===== config.mk =====
export PLATFORM = asap7
export DESIGN_NAME = scan_seq
export DESIGN_NICKNAME = d
export VERILOG_FILES = /design/src/rtl/scan_seq.sv
export SDC_FILE = /design/constraint.sdc
export NUM_CORES = 1
export LEC_CHECK = 0
export BUFFER_PORTS_ARGS = -buffer_cell BUFx2_ASAP7_75t_R
export CAP_MARGIN = 20
export CORE_MARGIN = 0.75
export CORE_UTILIZATION = 52
export CORNER = WC
export DETAILED_ROUTE_END_ITERATION = 8
export PLACE_DENSITY_LB_ADDON = 0.12
export REMOVE_ABC_BUFFERS = 1
export SETUP_SLACK_MARGIN = 50.0
export SLEW_MARGIN = 10
export SYNTH_ARGS = -nofsm -noshare
export SYNTH_HDL_FRONTEND = slang
export SYNTH_SLANG_ARGS = --single-unit

===== constraint.sdc =====
# times in ps, capacitances in fF
create_clock -name clk -period 840 [get_ports clk]
set_clock_uncertainty 20 [all_clocks]
set_input_delay 84 -clock clk [delete_from_list [all_inputs] [get_ports clk]]
set_output_delay 84 -clock clk [all_outputs]
set_load 0.5 [all_outputs]

===== src/rtl/scan_seq.sv =====
// Channel scan sequencer: walks the enabled channels of a latched mask, holding
// each on the downstream decoder for dwell+1 cycles, single-shot or continuous.
module scan_seq #(
  parameter int NCH = 8
) (
  input  logic           clk,
  input  logic           reset,
  input  logic           start,
  input  logic           stop,
  input  logic           cont,
  input  logic [NCH-1:0] mask,
  input  logic [3:0]     dwell,
  output logic [2:0]     sel,
  output logic           dec_off,
  output logic           busy,
  output logic           done,
  output logic           err
);

  localparam logic [2:0] LAST = 3'(NCH - 1);

  typedef enum logic [1:0] {IDLE, SEEK, DWELL} state_t;

  state_t         state, nstate;
  logic [2:0]     ptr;
  logic [3:0]     cnt;
  logic [NCH-1:0] mask_q;
  logic [3:0]     dwell_q;

  logic hit, last, eos, wrap_go;

  assign hit     = mask_q[ptr];
  assign last    = (ptr == LAST);
  // End of sweep: last channel either skipped or finished dwelling.
  assign eos     = ((state == SEEK) && !hit && last) ||
                   ((state == DWELL) && (cnt == '0) && last);
  assign wrap_go = cont && (mask != '0);

  always_ff @(posedge clk) begin
    if (reset) state <= IDLE;
    else       state <= nstate;
  end

  always_comb begin
    nstate = state;
    case (state)
      IDLE:    if (start && (mask != '0)) nstate = SEEK;
      SEEK:    if (hit)        nstate = DWELL;
               else if (last)  nstate = wrap_go ? SEEK : IDLE;
      DWELL:   if (cnt != '0)  nstate = DWELL;
               else if (last)  nstate = wrap_go ? SEEK : IDLE;
               else            nstate = SEEK;
      default: nstate = IDLE;
    endcase
    if (stop) nstate = IDLE;
  end

  always_comb begin
    sel     = (state == IDLE) ? 3'd0 : ptr;
    dec_off = (state != DWELL);
    busy    = (state != IDLE);
  end

  // Datapath: pointer, dwell counter, latched config and the one-cycle pulses.
  always_ff @(posedge clk) begin
    if (reset) begin
      ptr     <= '0;
      cnt     <= '0;
      mask_q  <= '0;
      dwell_q <= '0;
      done    <= 1'b0;
      err     <= 1'b0;
    end else begin
      done <= 1'b0;
      err  <= 1'b0;
      if (stop) begin
        ptr <= '0;
      end else begin
        case (state)
          IDLE: if (start) begin
            if (mask != '0) begin
              mask_q  <= mask;
              dwell_q <= dwell;
              ptr     <= '0;
            end else begin
              err <= 1'b1;
            end
          end
          SEEK: begin
            if (hit)        cnt <= dwell_q;
            else if (!last) ptr <= ptr + 3'd1;
          end
          DWELL: begin
            if (cnt != '0)  cnt <= cnt - 4'd1;
            else if (!last) ptr <= ptr + 3'd1;
          end
          default: ;
        endcase
        if (eos) begin
          done <= 1'b1;
          if (cont) begin
            ptr     <= '0;
            mask_q  <= mask;
            dwell_q <= dwell;
            if (mask == '0) err <= 1'b1;
          end
        end
      end
    end
  end

endmodule

==> Yosys cells after proc, flatten, opt, wreduce, memory -nomap -nowiden <==
Cells that the tools add are included.
Widths: inputs -> output; s select.
{ "totals": {"reg_bits": 23, "latch_bits": 0, "ram_bits": 0, "mem_bits_ro": 0, "in_bits": 17, "out_inout_bits": 7, "elab_cells": 75, "memories": 0} }
{ "op_classes": {"addsub": 2, "n_mul": 0, "n_div": 0, "magnitude_cmp": 1, "n_eq_ne": 8, "shifts": 0, "n_mux": 38, "bitwise": 1, "reduce_logical": 18} }
{ "ops": {"columns": ["op", "count"], "rows": [
  ["$mux 8", 5],
  ["$mux 4", 7],
  ["$mux 3", 8],
  ["$mux 1", 10],
  ["$pmux 3 s3", 1],
  ["$logic_not 8->1", 1],
  ["$mux 2", 4],
  ["$pmux 4 s2", 1],
  ["$reduce_bool 8->1", 1],
  ["$logic_and 1x1->1", 6],
  ["$ne 2x2->1 const B", 3],
  ["$pmux 2 s3", 1],
  ["$logic_not 4->1", 1],
  ["$lt 3x4->1 const B", 1],
  ["$reduce_and 4->1", 1],
  ["$reduce_bool 2->1", 2],
  ["$reduce_bool 4->1", 1],
  ["$sub 4x1->4 const B", 1],
  ["$add 3x1->3 const B", 1],
  ["$bmux 1 s3", 1],
  ["$eq 3x3->1 const B", 1],
  ["$ne 3x3->1 const B", 1],
  ["$eq 2x1->1 const B", 1],
  ["$eq 2x2->1 const B", 1],
  ["other kinds (7)", 7]
]} }

==> Depth between registers and ports, before layout <==
Gate-level depths: netlist (run 1).
{ "logic_depth": {"ltp_word": 7, "depth_mapped": 8, "ltp_nobuf": 7} }

==> Least setup slack after synthesis (run 1) <==
Ideal clock, no wire load.
{ "synth_timing": {"kind": "reg-to-reg", "start": "register ptr[1]", "end": "register cnt[0]", "setup_ps": 8.5, "t_arrival_ps": 437.4, "required_ps": 811.5, "path_slack_ps": 374.1, "stages_incl_launch_ff": 8, "path_buffers": 1, "period_less_slack_ps": 465.9, "cell_sequence": "DFFHQNx1 AND2x2 AO21x1 AO22x1 OR4x1 AO221x1 AO32x1 BUFx2"} }
{ "synth_via": {"elab_chain_cells": 4} }
{ "synth_rtl": {"columns": ["item", "line", "text"], "rows": [
  ["from (decl)", "25", "logic [2:0] ptr;"],
  ["from (signal assigned)", "91", "else if (!last) ptr <= ptr + 3'd1;"],
  ["from (signal assigned)", "95", "else if (!last) ptr <= ptr + 3'd1;"],
  ["$bmux 1 s3", "32", "assign hit = mask_q[ptr];"],
  ["$mux 1 (implied by the code)", "32", null],
  ["$ne 2x2->1 (no line)", null, null],
  ["$reduce_and 4->1 (no line)", null, null],
  ["to (signal assigned)", "90", "if (hit) cnt <= dwell_q;"],
  ["to (signal assigned)", "94", "if (cnt != '0) cnt <= cnt - 4'd1;"],
  ["to (decl)", "26", "logic [3:0] cnt;"]
]} }
No other way between the ends. The select of a mux whose other input is x is not followed.
A chain may end at the register's enable or synchronous reset.

==> Worst setup path in the final report (run 1) <==
{ "layout_timing": {"start": "register ptr[1]", "end": "register ptr[1]"} }
{ "layout_via": {"elab_chain_cells": 7, "elab_cells_between_ends": 17, "cone_classes": "1 x add/sub; 1 x eq/ne; 10 x mux; 5 x reduce/logical"} }
{ "layout_rtl": {"columns": ["item", "line", "text"], "rows": [
  ["parallel branches: the longest is 6 deep, another holds $add 3x1->3", null, null],
  ["$mux 3 *", "99", "if (eos) begin"]
]} }
Every way passes the cells marked *. The select of a mux whose other input is x is not followed.

==> results of run 1 <==
[metal layers]
layer | routed length [um] | up-vias
M7 | 0 | -
M3 | 207 | 118
M6 | 0 | 0
M1 | - | 678
M2 | 161 | 860
M4 | 47 | 14
M5 | 11 | 0
[worst paths after layout]
kind                                               end              startpoint  depth (start not counted)  slack, ps
worst min register to register  mask_q[2]$_SDFFE_PP0N_  mask_q[2]$_SDFFE_PP0N_                          2         81
worst max register to register       ptr[1]$_SDFF_PP0_       ptr[1]$_SDFF_PP0_                          6        341
worst max-delay path                 ptr[1]$_SDFF_PP0_       ptr[1]$_SDFF_PP0_                          6        341
worst min-delay path            mask_q[1]$_SDFFE_PP0N_                 mask[1]                          2         13
[per-stage QoR]
step                       util  instances  cell area, um^2  hold WS [ps]
after floorplan               -        168             20.2          75.0
after global placement    0.578        237             23.3          80.8
after detailed placement  0.578        237             23.3          81.8
after CTS                 0.585        241             23.5          9.76
after global routing      0.585        241             23.5          6.99
final                     0.585        241             23.5          12.9
[power breakdown]
group | switching [mW] | internal (mW)
registers | 0.000570 | 0.0265
logic | 0.00405 | 0.00402
clock network | 0.00790 | 0.00379
[placed cells by master, fill, tap and decap left out]
cell type,instances
AND2x2_ASAP7_75t_R,16
AND3x1_ASAP7_75t_R,8
AO21x1_ASAP7_75t_R,13
AO221x1_ASAP7_75t_R,2
AO222x2_ASAP7_75t_R,3
AO22x1_ASAP7_75t_R,2
AO22x2_ASAP7_75t_R,1
AO32x1_ASAP7_75t_R,14
AO32x2_ASAP7_75t_R,1
AOI211x1_ASAP7_75t_R,3
AOI21x1_ASAP7_75t_R,1
AOI221x1_ASAP7_75t_R,1
AOI22x1_ASAP7_75t_R,3
BUFx2_ASAP7_75t_R,27
DFFHQNx1_ASAP7_75t_R,23
INVx1_ASAP7_75t_R,29
NAND2x1_ASAP7_75t_R,9
NOR2x1_ASAP7_75t_R,8
NOR2x2_ASAP7_75t_R,1
OA211x2_ASAP7_75t_R,7
OA21x2_ASAP7_75t_R,8
OA222x2_ASAP7_75t_R,1
OAI21x1_ASAP7_75t_R,1
OR3x1_ASAP7_75t_R,10
OR4x1_ASAP7_75t_R,2
OR5x1_ASAP7_75t_R,1
[sequential cells by signal, summed over array words and instances (netlist names)]
signal,count
dwell_q,4
state,2
done,1
mask_q,8
err,1
cnt,4
ptr,3
[kinds of logic (layout without fill, tap and decap cells)]
kind of cell	after synthesis	after routing	synth area share
compound gates	61	61	0.334
flops	23	23	0.306
buf+inv	48	56	0.135
simple gates	55	55	0.225
[layout make-up]
| type | instances | area [um^2] | share of cell area |
|---|---|---|---|
| multi-input cells | 116 | 12.3 | 0.521 |
| flip-flops and latches | 23 | 6.71 | 0.285 |
| repair buffers | 23 | 1.68 | 0.0712 |
| well taps | 46 | 1.34 | 0.0570 |
| inverters | 29 | 1.27 | 0.0539 |
| clock buffers | 4 | 0.292 | 0.0124 |
[critical path, stage by stage, from the launching register on]
cell and delay, ps:
DFFHQNx1_ASAP7_75t_R 129, INVx1_ASAP7_75t_R 51, AO21x1_ASAP7_75t_R 52, AO22x1_ASAP7_75t_R 59, OAI21x1_ASAP7_75t_R 63, AND3x1_ASAP7_75t_R 59, OA222x2_ASAP7_75t_R 50
==> results.py, run 1 <==
metrics = {
    "outcome": {
        "status": "completed",
    },
    "floorplan": {
        "dieArea_um2": 63.9,
        "io-pin-count": 24,
        "die_h_um": 7.99,
        "num_rows": 23,
        "core_region_area_um2": 40.2,
        "die_w_um": 7.99,
        "initial_utilization": 0.545,
    },
    "clock_tree": {
        "clock-root-buffer": "BUFx2_ASAP7_75t_R",
        "htree_num_levels": 1,
        "clk_transition_reported_paths_ps": 60,
        "cts_num_sinks": 23,
        "cts_hold_fix_bufs": 0,
        "tritoncts.num_buffers": 3,
        "cts_max_path_buffers": 2,
        "post-cts-setup-buffer-count": 0,
        "cts_tree": "built",
        "cts_resized": 0,
        "worst_skew_pair.late_latency_ps": 74,
    },
    "layout": {
        "drive_above_1_share": 0.333,
        "n_fill_cell": 219,
        "antennaDiodeCount": 0,
        "syn2layout_area_growth_pct": 7.38,
        "nNetsFinal": 213,
    },
    "global_routing": {
        "grt_util_all_layers": 0.0840,
        "global_route_wire_length_before_repair_um": 709,
        "first_global_vias": 1641,
        "grt_util_m2": 0.194,
        "global_route.usage.m4": 0.0252,
        "grt-busiest-layer": "M2",
        "grt_util_m3": 0.165,
        "grt_max_degree": 19,
        "grt_remaining_overflow": 0,
    },
    "critical_path": {
        "path_type_of_the_worst_setup_path": "reg -> reg",
        "crit_path_end_kind": "register",
        "crit_required_ps": 878,
        "startpoint_type": "register",
        "worst_ep_arrival_time_ps": 537,
        "crit_path_max_fanout": 9,
    },
    "synth": {
        "most_frequently_used_cell_type_in_the_post_synthesis_netlist": "INVx1_ASAP7_75t_R",
        "synthDominantAreaCellType": "DFFHQNx1_ASAP7_75t_R",
        "ys_ff_latch": 23,
        "async_flop_share": 0,
        "synthTopCellsByArea": "DFFHQNx1_ASAP7_75t_R, AO32x1_ASAP7_75t_R, AND2x2_ASAP7_75t_R, INVx1_ASAP7_75t_R, AO21x1_ASAP7_75t_R",
        "synthDominantCellAreaShare": 0.306,
        "ys.flop_type": "DFFHQNx1_ASAP7_75t_R",
        "post_synth_instance_area_um2": 21.9,
        "synth_cells": 187,
        "postSynthAreaPerCell_um2": 0.117,
        "synth_seq_area_share": 0.306,
        "cell_types_with_the_highest_counts_after_synthesis": "INVx1_ASAP7_75t_R, DFFHQNx1_ASAP7_75t_R, AND2x2_ASAP7_75t_R",
        "synth_warnings": 1,
        "synthDistinctLibCells": 28,
    },
    "timing": {
        "timing_hold_violations_final": 0,
        "setup_tns_ps": 0,
        "fmax_mhz": 2000,
        "final_critical_path_setup_slack_ps": 341,
        "rsz0062_at_grt": "false",
        "maxSlewHeadroom": 0.537,
        "finalCriticalPeriod_ps": 499,
        "fin_crit_sh": 0.594,
        "tightestPinTransition_ps": 148,
        "report.final.setup_viol": 0,
        "timing_max_transition_violations_final": 0,
    },
    "min_path": {
        "hold_path_class": "in -> reg",
    },
    "drt": {
        "route.detailed.drc": 0,
        "firstDrtPassIters": 4,
        "drt-initial-drc-count": 47,
        "postRouteAntennaNets": 0,
        "num_vias": 1670,
        "wl_um": 428,
        "detail_route.wl_per_cell_um": 1.78,
        "vias_per_cell": 6.93,
    },
    "place": {
        "gp_congestion": 0.542,
        "place.detailed.hpwl_um": 340,
        "preCtsSetupSlack_ps": 348,
        "numPortBuffers": 23,
    },
    "pwr": {
        "cellPowerDensity_nw_per_um2": 2000,
        "max-vdd-ir-drop_mv": 0.738,
        "p_total_uw": 47.1,
        "cellLeakagePower_nw": 285,
    },
    "run": {
        "drv.max_cap_violation_count": 0,
    },
}
(Power assumes the default switching activity.)
==> run 2: changes to the inputs <==
==> constraint.sdc (replaced) <==
# times in ps, capacitances in fF
create_clock -name clk -period 410 [get_ports clk]
set_clock_uncertainty 20 [all_clocks]
set_input_delay 41 -clock clk [delete_from_list [all_inputs] [get_ports clk]]
set_output_delay 41 -clock clk [all_outputs]
set_load 0.5 [all_outputs]
==> results.py, run 2 (same netlist as run 1, synthesis figures left out) <==
metrics = {
    "layout": {
        "max_reg_flops": 8,
        "multiInputGateArea_um2": 12.7,
        "top_register": "mask_q",
        "mostFrequentLayoutCell": "BUFx2_ASAP7_75t_R",
        "drive_above_1_share": 0.500,
        "nNetsFinal": 268,
        "syn2layout_area_growth_pct": 32.8,
        "largest_registers": "mask_q (8), cnt (4), dwell_q (4)",
        "layout_common_cells": "BUFx2_ASAP7_75t_R, INVx1_ASAP7_75t_R, DFFHQNx1_ASAP7_75t_R, AO32x1_ASAP7_75t_R, AO21x1_ASAP7_75t_R",
        "n_fill_cell": 224,
        "final_core_utilization": 0.724,
        "final_cell_count_no_fill": 296,
        "antennaDiodeCount": 0,
        "final-seq-area_um2": 6.71,
    },
    "floorplan": {
        "die_h_um": 7.99,
        "initial_utilization": 0.545,
        "die_w_um": 7.99,
        "io-pin-count": 24,
        "core_region_area_um2": 40.2,
        "dieArea_um2": 63.9,
        "num_rows": 23,
    },
    "drt": {
        "postRouteAntennaNets": 0,
        "routed-wl-m4_um": 47,
        "firstDrtPassIters": 3,
        "route.m3.wl_um": 265,
        "topRoutingLayerUsed": "M5",
        "detail_route.wl_per_cell_um": 1.72,
        "wl_um": 509,
        "vias_per_cell": 6.62,
        "route.detailed.drc": 0,
        "num_vias": 1959,
        "route.layer.m2.wl_um": 181,
        "drt-initial-drc-count": 21,
    },
    "place": {
        "numPortBuffers": 23,
        "preCtsSetupSlack_ps": -35.0,
        "gp_congestion": 0.524,
        "place.detailed.hpwl_um": 387,
        "dp_cells": 267,
    },
    "timing": {
        "fmax_mhz": 2260,
        "report.final.setup_viol": 20,
        "rsz0062_at_grt": "true",
        "maxSlewHeadroom": 0.710,
        "timing_max_transition_violations_final": 0,
        "finalCriticalPeriod_ps": 442,
        "tightestPinTransition_ps": 92.9,
        "timing_hold_violations_final": 0,
        "fin_crit_sh": 1.08,
        "final_critical_path_setup_slack_ps": -32.2,
    },
    "critical_path": {
        "critical_path.reg2reg.endpoint": "dwell_q[1]$_SDFFE_PP0N_",
        "cp_cell_instances": "BUFx3, OR3x1, OR3x1, INVx1, OA211x2, OR3x1, OA211x2",
        "critical_path.most_common_cell": "OR3x1_ASAP7_75t_R",
        "crit_path_end_kind": "register",
        "worst_path_max_delay_cell": "DFFHQNx1_ASAP7_75t_R",
        "setup.reg_to_reg.worst_slack_ps": -32,
        "crit_path_max_fanout": 5,
        "path_type_of_the_worst_setup_path": "reg -> reg",
        "timing.critical_path.buf_inv": 2,
        "startpoint_type": "register",
        "slowest_delay_ps": 112,
        "r2r_start": "ptr[1]$_SDFF_PP0_",
        "cp_delay_by_family_top": "simple AND/OR/NAND/NOR gates",
        "worst_r2r_path_depth": 7,
        "crit_required_ps": 447,
        "worst_ep_arrival_time_ps": 480,
    },
    "clock_tree": {
        "clock-root-buffer": "BUFx2_ASAP7_75t_R",
        "cts_max_path_buffers": 2,
        "cts_num_sinks": 23,
        "htree_num_levels": 1,
        "cts_tree": "built",
        "worst_skew_pair.late_latency_ps": 78,
        "clk_transition_reported_paths_ps": 71,
        "tritoncts.num_buffers": 3,
    },
    "pwr": {
        "p_total_uw": 122,
        "cellLeakagePower_nw": 424,
        "max-vdd-ir-drop_mv": 1.85,
        "cellPowerDensity_nw_per_um2": 4180,
    },
    "min_path": {
        "whs_path_depth": 3,
        "hold_path_class": "in -> reg",
        "worst_hold_path_endpoint": "dwell_q[3]$_SDFFE_PP0N_",
        "min-delay-start": "dwell[3]",
    },
    "run": {
        "drv.max_cap_violation_count": 0,
    },
    "global_routing": {
        "grt_max_degree": 16,
        "global_route_wire_length_before_repair_um": 826,
        "grt_util_all_layers": 0.0993,
        "grt_remaining_overflow": 0,
        "first_global_vias": 1854,
    },
    "outcome": {
        "status": "finished, violations left",
        "violations": "setup timing",
    },
}
run 2: cell count changes in the layout (fill, tap and decap cells not counted), sizes merged:
cell / delta
BUF: +55
run 2: power by group:
group | internal, mW | switching (mW) | leakage, nW
Clock | 0.0251 | 0.0183 | 12.7
Sequential | 0.0544 | 0.00104 | 59.9
Combinational | 0.0124 | 0.0101 | 352
run 2: final cells by class:
cell class | instances | share of cell area
repair buffers | 78 | 0.218
clock buffers | 4 | 0.0225
multi-input cells | 116 | 0.438
inverters | 29 | 0.0451
flip-flops and latches | 23 | 0.230
well taps | 46 | 0.0461
run 2: worst register-to-register path, stage delays in order (launching register included):
cell	delay [ps]
DFFHQNx1_ASAP7_75t_R	112
BUFx3_ASAP7_75t_R	47
OR3x1_ASAP7_75t_R	50
OR3x1_ASAP7_75t_R	45
INVx1_ASAP7_75t_R	19
OA211x2_ASAP7_75t_R	57
OR3x1_ASAP7_75t_R	33
OA211x2_ASAP7_75t_R	38
run 2: worst max-delay path by stage:
stage,from,end,slack [ps],depth (start not counted)
2_1_floorplan,ptr[0]$_SDFF_PP0_,ptr[1]$_SDFF_PP0_,-39,6
3_3_place_gp,mask[3],ptr[1]$_SDFF_PP0_,-37,7
3_5_place_dp,mask[3],ptr[1]$_SDFF_PP0_,-35,7
4_1_cts,ptr[1]$_SDFF_PP0_,dwell_q[3]$_SDFFE_PP0N_,-25,7
5_1_grt,ptr[1]$_SDFF_PP0_,dwell_q[3]$_SDFFE_PP0N_,-43,7
6_report,ptr[1]$_SDFF_PP0_,dwell_q[1]$_SDFFE_PP0N_,-32,7
run 2: per-layer routing:
metal	up-vias	global-route usage
M7	-	0
M6	0	0
M5	0	0.0278
M4	16	0.0233
M3	134	0.216
M2	1021	0.211
M1	788	-
run 2: stage by stage:
stage,cell area (um^2),TNS (ps),hold WS (ps)
global placement,25.5,-493,59.1
detailed placement,25.5,-522,59.4
CTS,28.9,-352,4.18
floorplan,20.2,-374,32.0
global route,29.1,-668,2.85
finish,29.1,-469,7.11
run 2: repair_timing:
item / CTS / global route
gates resized for setup: 28 / 4
hold buffers: 16 / 0
endpoints found under the setup margin: 28 / 28
setup buffers: 7 / 2
cloned: 0 / 0
endpoints found under the hold margin: 15 / 0
pin swaps: 22 / 6
==> run 3: changes to the inputs <==
--- a/config.mk
+++ b/config.mk
@@ -18,3 +18,4 @@
 export SYNTH_ARGS = -nofsm -noshare
 export SYNTH_HDL_FRONTEND = slang
 export SYNTH_SLANG_ARGS = --single-unit
+export TNS_END_PERCENT = 10
==> results.py, run 3 (same netlist as run 1, synthesis figures left out) <==
metrics = {
    "outcome": {
        "status": "finished, violations left",
        "violations": "setup timing",
    },
    "global_routing": {
        "global_route_wire_length_before_repair_um": 800,
        "grt_max_degree": 16,
        "grt_remaining_overflow": 0,
        "grt_util_all_layers": 0.0969,
        "first_global_vias": 1781,
    },
    "layout": {
        "antennaDiodeCount": 0,
        "n_fill_cell": 215,
        "top_register": "mask_q",
        "mostFrequentLayoutCell": "BUFx2_ASAP7_75t_R",
        "largest_registers": "mask_q (8), cnt (4), dwell_q (4)",
        "syn2layout_area_growth_pct": 27.4,
        "final_cell_count_no_fill": 287,
        "drive_above_1_share": 0.481,
        "stdcell_area_um2": 27.9,
        "layout_common_cells": "BUFx2_ASAP7_75t_R, INVx1_ASAP7_75t_R, DFFHQNx1_ASAP7_75t_R, AND2x2_ASAP7_75t_R, AO32x1_ASAP7_75t_R",
        "nNetsFinal": 259,
        "max_reg_flops": 8,
    },
    "floorplan": {
        "io-pin-count": 24,
        "die_h_um": 7.99,
        "num_rows": 23,
        "initial_utilization": 0.545,
        "die_w_um": 7.99,
        "core_region_area_um2": 40.2,
        "dieArea_um2": 63.9,
    },
    "timing": {
        "hold_slack_ps": 6.96,
        "fin_crit_sh": 1.07,
        "maxSlewHeadroom": 0.699,
        "timing_max_transition_violations_final": 0,
        "timing_hold_violations_final": 0,
        "report.final.setup_viol": 20,
        "tightestPinTransition_ps": 96.2,
        "setup_tns_ps": -431,
        "final_critical_path_setup_slack_ps": -30.5,
        "finalCriticalPeriod_ps": 441,
        "fmax_mhz": 2270,
        "rsz0062_at_grt": "true",
    },
    "critical_path": {
        "startpoint_type": "register",
        "worst_setup_path_startpoint": "ptr[1]$_SDFF_PP0_",
        "r2r_start": "ptr[1]$_SDFF_PP0_",
        "worst_ep_arrival_time_ps": 478,
        "timing.critical_path.buf_inv": 2,
        "critical_path.most_common_cell": "OR3x1_ASAP7_75t_R",
        "crit_path_end_kind": "register",
        "crit_path_max_fanout": 5,
        "endpoint": "dwell_q[1]$_SDFFE_PP0N_",
        "worst_r2r_path_depth": 7,
        "critical_path.reg2reg.endpoint": "dwell_q[1]$_SDFFE_PP0N_",
        "worst_path_max_delay_cell": "DFFHQNx1_ASAP7_75t_R",
        "slowest_delay_ps": 111,
        "cp_cell_instances": "BUFx3, OR3x1, OR3x1, INVx1, OA211x2, OR3x1, OA211x2",
        "setup.reg_to_reg.worst_slack_ps": -31,
        "cp_delay_by_family_top": "simple AND/OR/NAND/NOR gates",
        "crit_required_ps": 448,
        "path_depth": 7,
        "path_type_of_the_worst_setup_path": "reg -> reg",
    },
    "place": {
        "dpl_cell_area_um2": 25.5,
        "place.detailed.hpwl_um": 387,
        "numPortBuffers": 23,
        "dp_cells": 267,
        "gp_congestion": 0.524,
    },
    "pwr": {
        "cellPowerDensity_nw_per_um2": 4280,
        "max-vdd-ir-drop_mv": 2.27,
        "cellLeakagePower_nw": 388,
    },
    "drt": {
        "vias_per_cell": 6.59,
        "detail_route.wl_per_cell_um": 1.72,
        "routed-wl-m4_um": 41,
        "route.detailed.drc": 0,
        "postRouteAntennaNets": 0,
        "firstDrtPassIters": 3,
        "route.layer.m2.wl_um": 187,
        "num_vias": 1890,
        "drt-initial-drc-count": 20,
        "wl_um": 494,
        "route.m3.wl_um": 251,
    },
    "clock_tree": {
        "post-cts-setup-buffer-count": 0,
        "clock-root-buffer": "BUFx2_ASAP7_75t_R",
        "cts_max_path_buffers": 2,
        "htree_num_levels": 1,
        "cts_tree": "built",
        "cts_num_sinks": 23,
        "tritoncts.num_buffers": 3,
        "clk_transition_reported_paths_ps": 69,
        "worst_skew_pair.late_latency_ps": 77,
    },
    "min_path": {
        "hold_path_class": "in -> reg",
    },
    "run": {
        "drv.max_cap_violation_count": 0,
    },
}
[run 3: cell types whose count changed in the layout (fill, tap and decap cells not counted), moves of 2 or more]
| cell | delta |
|---|---|
| INVx2_ASAP7_75t_R | +2 |
| AND2x4_ASAP7_75t_R | -2 |
| BUFx2_ASAP7_75t_R | -2 |
| BUFx6f_ASAP7_75t_R | -4 |
| AND2x2_ASAP7_75t_R | +2 |
| BUFx3_ASAP7_75t_R | -3 |
[run 3: how the worst min path moves through the flow]
| stage | start | depth (start not counted) | endpoint | slack (ps) |
|---|---|---|---|---|
| 2_1_floorplan | mask[0] | 1 | mask_q[0]$_SDFFE_PP0N_ | 32 |
| 3_3_place_gp | mask[0] | 2 | mask_q[0]$_SDFFE_PP0N_ | 59 |
| 3_5_place_dp | mask[0] | 2 | mask_q[0]$_SDFFE_PP0N_ | 59 |
| 4_1_cts | dwell[2] | 3 | dwell_q[2]$_SDFFE_PP0N_ | 4 |
| 5_1_grt | dwell[2] | 3 | dwell_q[2]$_SDFFE_PP0N_ | 2 |
| 6_report | dwell[3] | 3 | dwell_q[3]$_SDFFE_PP0N_ | 7 |
[run 3: worst reg2reg max path, stage by stage (launching register included)]
cell,delay [ps]
DFFHQNx1_ASAP7_75t_R,111
BUFx3_ASAP7_75t_R,47
OR3x1_ASAP7_75t_R,50
OR3x1_ASAP7_75t_R,45
INVx1_ASAP7_75t_R,20
OA211x2_ASAP7_75t_R,58
OR3x1_ASAP7_75t_R,34
OA211x2_ASAP7_75t_R,38
[run 3: final cells by class]
cell class	instances	area, um^2	share of cell area
Timing Repair Buffer	69	5.37	0.192
Multi-Input combinational cell	116	12.6	0.450
Inverter	29	1.30	0.0465
Clock buffer	4	0.656	0.0235
Tap cell	46	1.34	0.0480
Sequential cell	23	6.71	0.240
[run 3: repair_timing]
item | CTS | global route
hold endpoints to repair | 15 | 0
hold buffers | 16 | 0
gates resized for setup | 18 | 2
pin swaps | 18 | 5
setup endpoints to repair | 28 | 28
[run 3: layer usage]
metal	up-vias	global-route usage	share of wire
M2	985	0.207	0.38
M1	770	-	-
M6	0	0	0
M4	16	0.0252	0.083
M5	0	0.0278	0.026
M7	-	0	0
M3	119	0.208	0.51
[run 3: power by group]
| part | leakage, nW | internal, mW | total (mW) | switching [mW] |
|---|---|---|---|---|
| Clock | 12.7 | 0.0251 | 0.0427 | 0.0176 |
| Sequential | 59.9 | 0.0543 | 0.0555 | 0.00112 |
| Combinational | 316 | 0.0115 | 0.0214 | 0.00961 |
[run 3: stage by stage]
stage / setup slack [ps] / total power [mW] / util
3_3_place_gp: -36.6 / 0.0761 / 0.634
4_1_cts: -24.6 / 0.120 / 0.693
2_1_floorplan: -39.5 / 0.0697 / -
6_report: -30.5 / 0.120 / 0.694
3_5_place_dp: -35.0 / 0.0765 / 0.634
5_1_grt: -41.7 / 0.123 / 0.694
